<file path="src/rtl/tbox.sv">
// rtl/tbox.sv - tic-tac-toe board engine: 3x3 board, alternating turns from X, combinational result
// Optional define TBOX_SET_EDGE_EN: accept at most one move per rising edge of set.
module tbox (
    input  logic       clk,
    input  logic       reset,
    input  logic       set,
    input  logic [1:0] row,
    input  logic [1:0] col,
    output logic [8:0] valid,
    output logic [8:0] symbol,
    output logic [1:0] game_state
);

    // Rows, columns, then the two diagonals, as cell masks (bit 0 = top-left)
    localparam logic [8:0] line_mask [8] = '{
        9'h007, 9'h038, 9'h1c0,
        9'h049, 9'h092, 9'h124,
        9'h111, 9'h054
    };

    logic [8:0] valid_q  = 9'h000;
    logic [8:0] symbol_q = 9'h000;
    logic       turn_q   = 1'b1;

    logic [2:0] row_oh;
    logic [2:0] col_oh;
    logic [8:0] cell_sel;
    logic [8:0] x_cells;
    logic [8:0] o_cells;
    logic       x_win;
    logic       o_win;
    logic       set_ok;
    logic       accept;

    // Out-of-range coordinates decode to an empty one-hot, which rejects the move
    always_comb begin
        row_oh = 3'b000;
        col_oh = 3'b000;
        case (row)
            2'd1:    row_oh = 3'b001;
            2'd2:    row_oh = 3'b010;
            2'd3:    row_oh = 3'b100;
            default: row_oh = 3'b000;
        endcase
        case (col)
            2'd1:    col_oh = 3'b001;
            2'd2:    col_oh = 3'b010;
            2'd3:    col_oh = 3'b100;
            default: col_oh = 3'b000;
        endcase
    end

    always_comb begin
        cell_sel = 9'h000;
        for (int r = 0; r < 3; r++) begin
            for (int c = 0; c < 3; c++) begin
                cell_sel[r*3+c] = row_oh[r] & col_oh[c];
            end
        end
    end

    assign x_cells = valid_q & symbol_q;
    assign o_cells = valid_q & ~symbol_q;

    always_comb begin
        x_win = 1'b0;
        o_win = 1'b0;
        for (int i = 0; i < 8; i++) begin
            if ((x_cells & line_mask[i]) == line_mask[i]) x_win = 1'b1;
            if ((o_cells & line_mask[i]) == line_mask[i]) o_win = 1'b1;
        end
    end

    always_comb begin
        game_state = 2'b00;
        if (x_win)
            game_state = 2'b01;
        else if (o_win)
            game_state = 2'b10;
        else if (&valid_q)
            game_state = 2'b11;
    end

`ifdef TBOX_SET_EDGE_EN
    logic set_q = 1'b0;

    always_ff @(posedge clk or posedge reset) begin
        if (reset)
            set_q <= 1'b0;
        else
            set_q <= set;
    end

    assign set_ok = set & ~set_q;
`else
    assign set_ok = set;
`endif

    assign accept = set_ok && (|cell_sel) && !(|(cell_sel & valid_q)) && (game_state == 2'b00);

    always_ff @(posedge clk or posedge reset) begin
        if (reset) begin
            valid_q  <= 9'h000;
            symbol_q <= 9'h000;
            turn_q   <= 1'b1;
        end else if (accept) begin
            valid_q  <= valid_q | cell_sel;
            symbol_q <= turn_q ? (symbol_q | cell_sel) : (symbol_q & ~cell_sel);
            turn_q   <= ~turn_q;
        end
    end

    assign valid  = valid_q;
    assign symbol = symbol_q & valid_q;

endmodule

</file>
<file path="config.mk">
export PLATFORM = asap7
export DESIGN_NAME = tbox
export DESIGN_NICKNAME = d
export VERILOG_FILES = /design/src/rtl/tbox.sv
export SDC_FILE = /design/constraint.sdc
export NUM_CORES = 1
export LEC_CHECK = 0
export BUFFER_PORTS_ARGS = -buffer_cell BUFx2_ASAP7_75t_R
export CAP_MARGIN = 20
export CORE_UTILIZATION = 52
export CORNER = BC
export CTS_CLUSTER_SIZE = 14
export DETAILED_ROUTE_END_ITERATION = 12
export GPL_ROUTABILITY_DRIVEN = 0
export PLACE_DENSITY = 0.83
export SYNTH_ARGS = -nofsm -noshare
export SYNTH_HDL_FRONTEND = slang
export SYNTH_SLANG_ARGS = --single-unit
</file>
<file path="constraint.sdc">
# times in ps, capacitances in fF
create_clock -name clk -period 200 [get_ports clk]
set_clock_uncertainty 15 [all_clocks]
set_input_delay 10 -clock clk [delete_from_list [all_inputs] [get_ports clk]]
set_output_delay 10 -clock clk [all_outputs]
set_load 10 [all_outputs]
</file>
==> metrics.txt, run 1 <==
status complete, but fails checks; failing checks setup timing; P&R area growth vs syn 58.47%; slowest stage delay, CP 56 ps; most frequent cells in the layout BUFx3 (84), BUFx2 (34), INVx1 (20), OR4x1 (20), AO21x1 (20); max-cap viol count 0; FP Rows 24; CP top delay family simple AND/OR/NAND/NOR gates; hold crit path type input port to asynchronous set/reset pin; total CTS buffers 3; Cell Area, Synth 23.59 um2; drt drc 0; Max FO, Critical Path 5; Clock Path Buffers 2; Adder-Cell Fraction of Synth Area 0%; Distinct cells, synth 32; Slew HR 84.41%; RSZ-0062 raised after global routing true; VDD IR max 8689 uV; placed cells 338; post-route ant nets 0; clk sinks 19; leak pwr 0.02555 uW; yosys warns 1; num ports 27; WL final 853 um; Clock Latency Late Sink 35 ps; Critical Path AT 226 ps; maximum clock rate 3977 MHz; XOR/XNOR Fraction of Synth Area 0.6799%; die width 8.735 um; FF-to-FF setup slack -50 ps; Post-DP Area 32.54 um2; Buf/Inv on CP 3; core area 43.39 um2; critical path type flip-flop to primary output; post-route setup TNS -872.2 ps; critical path depth in cells 7; first-pass GRT wire length 1.171 mm; Final Total Pwr 1587 uW; WL/cell 2.251 um; worst path cell trace BUFx3 > INVx2 > AND4x1 > OA21x2 > OR5x1 > AND2x2 > BUFx6f; Ant. Diodes 0; post-synthesis simple-gate area fraction 36.71%; slowest stage cell, crit path DFFASRHQNx1; Non-Filler Instances 379; Mapped Cells 195; Final #Nets 339; Syn Area/Cell 0.1210 um2; vias in the first global route 2410; ratio of cells with drive above 1 in the final layout 52.87%; Setup-failing EPs final 21; Yosys top cell area share 30.53%; drt via density 7.483; die area 76.30 um2; DR pass1 iterations 4; sequential element share of the synthesized area 30.53%; cell area after layout 37.38 um2; Reg-to-Reg Start valid[6]; DRT iter0 DRCs 48; starting density of the core 54.37%; Die Span Y 8.735 um; clock slew at reported path FFs 26 ps; Post-Place Worst Slack -30.47 ps; WP data required 175 ps; main combinational cell family by area after synthesis simple AND/OR/NAND/NOR gates; crit end category primary output; fin worst setup slack -51.42 ps; crit path to game_state[1]; GRT Resource Usage Total 12.24%; dpl hpwl 513.3 um; reg2reg end symbol_q[0]; commonest non-fill, non-tap cell in the layout BUFx3; crit share post-route 125.7%; Yosys top cell by area DFFASRHQNx1; Synth area leaders DFFASRHQNx1 (31%), OR4x1 (8.7%), AO21x1 (7.8%); reg2reg path depth 8; Slew Limit Fails 0; Setup crit start kind flip-flop; PwrDens 42460 nW/um2; CTS tree done; final hold viol count 0; fin crit period 251.4 ps; origin of the worst setup path valid[2]; Yosys reg bits 19; total gr overflow 0; Slew @ Worst Pin 49.90 ps; Port Buf Inserts 26; Vias 2836; CTS root buffer BUFx2; largest net degree at the start of global routing 12; Async SR Flop Fraction 100.0%; Max H-tree Level 1; Compound-Gate Fraction of Synth Area 22.00%; Main synth FF type DFFASRHQNx1
## metrics by stage
stage | utilization [%] | hold WS (ps)
floorplan | - | 5.874
CTS | 82.93 | 8.392
global route | 86.16 | 10.33
detailed placement | 75.00 | 13.81
global placement | 75.00 | 12.50
finish | 86.16 | 9.724
## cell families after synthesis
| logic type | Yosys count |
|---|---|
| AOI/OAI and AO/OA | 46 |
| xor gates and xnor gates | 1 |
| buffers and inverters | 41 |
| DFF | 19 |
| other | 1 |
| and+or+nand+nor | 87 |
## worst reg2reg max path, stage by stage (launching register included)
cell and delay [ps]:
DFFASRHQNx1 54, BUFx3 19, OR4x1 17, OA22x2 19, AND4x1 24, AND4x2 35
BUFx6f 18, AO21x1 15, OA31x2 22
## report_power, final
group	total [uW]	internal, uW	switching, uW
combinational	1200	542	657
sequential	285	225	59.9
clock	103	54.2	49.1
## per-layer routing
metal	vias up	routed length, um	global-route usage, %
M6	0	0	0
M4	70	127	3.914
M3	347	432	25.83
M1	952	-	-
M7	-	0	0
M2	1467	238	25.21
M5	0	55	4.433
## synthesized netlist by cell type, types with 5 or more instances
| cell | instances |
|---|---|
| AND2x2 | 7 |
| DFFASRHQNx1 | 19 |
| AND4x1 | 8 |
| NOR2x1 | 8 |
| NAND2x1 | 13 |
| BUFx3 | 7 |
| AOI21x1 | 10 |
| AND5x1 | 6 |
| OA21x2 | 5 |
| AND3x1 | 10 |
| OR4x1 | 20 |
| INVx1 | 28 |
| AO21x1 | 21 |
## worst min-delay path by stage
| stage | cells past startpoint | to | from |
|---|---|---|---|
| floorplan | 2 | symbol_q[1] | col[1] |
| global placement | 2 | valid[5] | reset |
| detailed placement | 2 | valid[5] | reset |
| CTS | 6 | turn_q | reset |
| global route | 6 | turn_q | reset |
| finish | 6 | turn_q | reset |
## sequential cells by signal, indices dropped and copies added (netlist names)
register and cells:
symbol_q 9, valid 9, turn_q 1
## final cells by class
type | count | area (um2)
inverters | 29 | 1.458
flip-flops and latches | 19 | 7.203
clock buffers | 4 | 0.4520
well taps | 48 | 1.400
repair buffers | 126 | 11.18
multi-input cells | 134 | 14.86
tie cells | 19 | 0.8311
fillers | 164 | 6.007
## timing repair
action                     4_1_cts  5_1_grt
hold endpoints to repair        13        0
resized for setup               20       12
setup buffers                   16       13
pin swaps                       19       11
hold buffers                     8        0
setup endpoints to repair       21       22
cloned                           3        0
Note: power is estimated with default switching activity, not from simulation.
==> run 2, diff against run 1 <==
CORE_UTILIZATION = 62   (was 52)
PLACE_DENSITY = 0.92   (was 0.83)
clock period = 290 ps   (was 200 ps; I/O delays follow)
==> metrics.txt, run 2 (same netlist as run 1, synthesis figures left out) <==
switch share 53.05%; slowest stage delay, CP 59 ps; post-route ant nets 0; leak pwr 0.01601 uW; P&R area growth vs syn 20.65%; core area 36.25 um2; Reg-to-Reg Start valid[5]; GRT Resource Usage Total 10.56%; Clock Latency Late Sink 35 ps; drt drc 0; WP data required 261 ps; CP top delay family simple AND/OR/NAND/NOR gates; crit end category primary output; Pint 391.1 uW; final hold viol count 0; dpl hpwl 419.1 um; Max FO, Critical Path 10; worst path cell trace OR4x1 > OR4x2 > INVx1 > OR5x1 > AND2x2 > BUFx2; CTS root buffer BUFx2; num ports 27; CTS tree done; cell area after layout 28.46 um2; total CTS buffers 3; WL final 568 um; Vias 2150; total gr overflow 0; largest net degree at the start of global routing 20; DR pass1 iterations 4; critical path type flip-flop to primary output; Setup crit start kind flip-flop; ratio of cells with drive above 1 in the final layout 30.77%; logic gate share of total power 65.0%; maximum clock rate 3528 MHz; Flop pwr share 26.6%; FP Rows 22; Slew HR 62.76%; most frequent cells in the layout BUFx2 (32), INVx1 (28), AO21x1 (21); commonest non-fill, non-tap cell in the layout BUFx2; reg2reg path depth 9; drt via density 7.388; die width 8.168 um; Critical Path AT 254 ps; clock slew at reported path FFs 26 ps; WL/cell 1.952 um; max-cap viol count 0; Slew Limit Fails 0; fin crit period 283.5 ps; Psw 441.9 uW; routed wl M4 88 um; die area 66.72 um2; post-route setup TNS 0 ps; Ant. Diodes 0; Post-DP Area 26.83 um2; PwrDens 29270 nW/um2; Buf/Inv on CP 2; Max H-tree Level 1; M2 wire length 167 um; Final #Nets 255; Clock Path Buffers 2; status complete, no violations; clk sinks 19; slowest stage cell, crit path DFFASRHQNx1; VDD IR max 7456 uV; starting density of the core 65.08%; RSZ-0062 raised after global routing false; Port Buf Inserts 26; FF-to-FF setup slack 20 ps; Clock power frac 8.4%; Die Span Y 8.168 um; DRT iter0 DRCs 67; vias in the first global route 1974; reg2reg end symbol_q[1]; Setup-failing EPs final 0; Slew @ Worst Pin 119.2 ps; hold crit path type input port to asynchronous set/reset pin; crit share post-route 97.74%; routed length on M3 288 um; first-pass GRT wire length 906 um
-- run 2: cell types whose count changed in the layout (fill, tap and decap cells not counted), sizes merged --
cell  change
BUF      -84
-- run 2: power by group through the flow --
stage,logic [uW],clock network (uW),registers (uW)
floorplan,442,0,211
global route,557,72.3,224
finish,542,69.7,222
detailed placement,509,0,231
global placement,508,0,230
CTS,537,70.0,221
-- run 2: through the flow --
stage | utilization, % | total power [uW] | hold slack (ps) | cells | setup slack, ps
after floorplan | - | 653.7 | 10.37 | 213 | 35.76
after global placement | 74.01 | 737.5 | 29.79 | 274 | 36.44
after detailed placement | 74.01 | 740.7 | 29.87 | 274 | 35.92
after CTS | 78.04 | 827.8 | 1.013 | 290 | 1.735
after global routing | 78.52 | 853.3 | 1.744 | 291 | 1.196
final | 78.52 | 833.0 | 0.4074 | 291 | 6.549
-- run 2: area by class of cell --
type / instances / area [um2]
clock buffers: 4 / 0.4520
flip-flops and latches: 19 / 7.203
multi-input cells: 134 / 14.04
inverters: 29 / 1.283
fillers: 196 / 7.786
well taps: 44 / 1.283
tie cells: 19 / 0.8311
repair buffers: 42 / 3.368
-- run 2: routing by layer --
metal  part of all wire [%]  global-route usage (%)
M3                       51                   23.02
M7                        0                       0
M5                      4.2                   3.964
M2                       29                   22.02
M6                        0                       0
M4                       15                   2.291
-- run 2: how the worst max path moves through the flow --
stage | from | to | slack [ps] | cells after the start
floorplan | valid[8] | game_state[0] | 36 | 6
global placement | valid[7] | game_state[1] | 36 | 6
detailed placement | valid[7] | symbol_q[1] | 36 | 7
CTS | valid[2] | game_state[1] | 2 | 6
global route | valid[3] | game_state[1] | 1 | 6
finish | valid[3] | game_state[1] | 7 | 6
-- run 2: repair_timing --
| item | 4_1_cts | 5_1_grt |
|---|---|---|
| setup buffers | 9 | 1 |
| hold endpoints to repair | 20 | 0 |
| endpoints found under the setup margin | 1 | 2 |
| hold buffers | 3 | 0 |
| gates resized for setup | 0 | 2 |
-- run 2: tightest hold or removal path: cells and delay by family --
| kind | cells | cell delay [ps] |
|---|---|---|
| buf+inv | 3 | 67 |
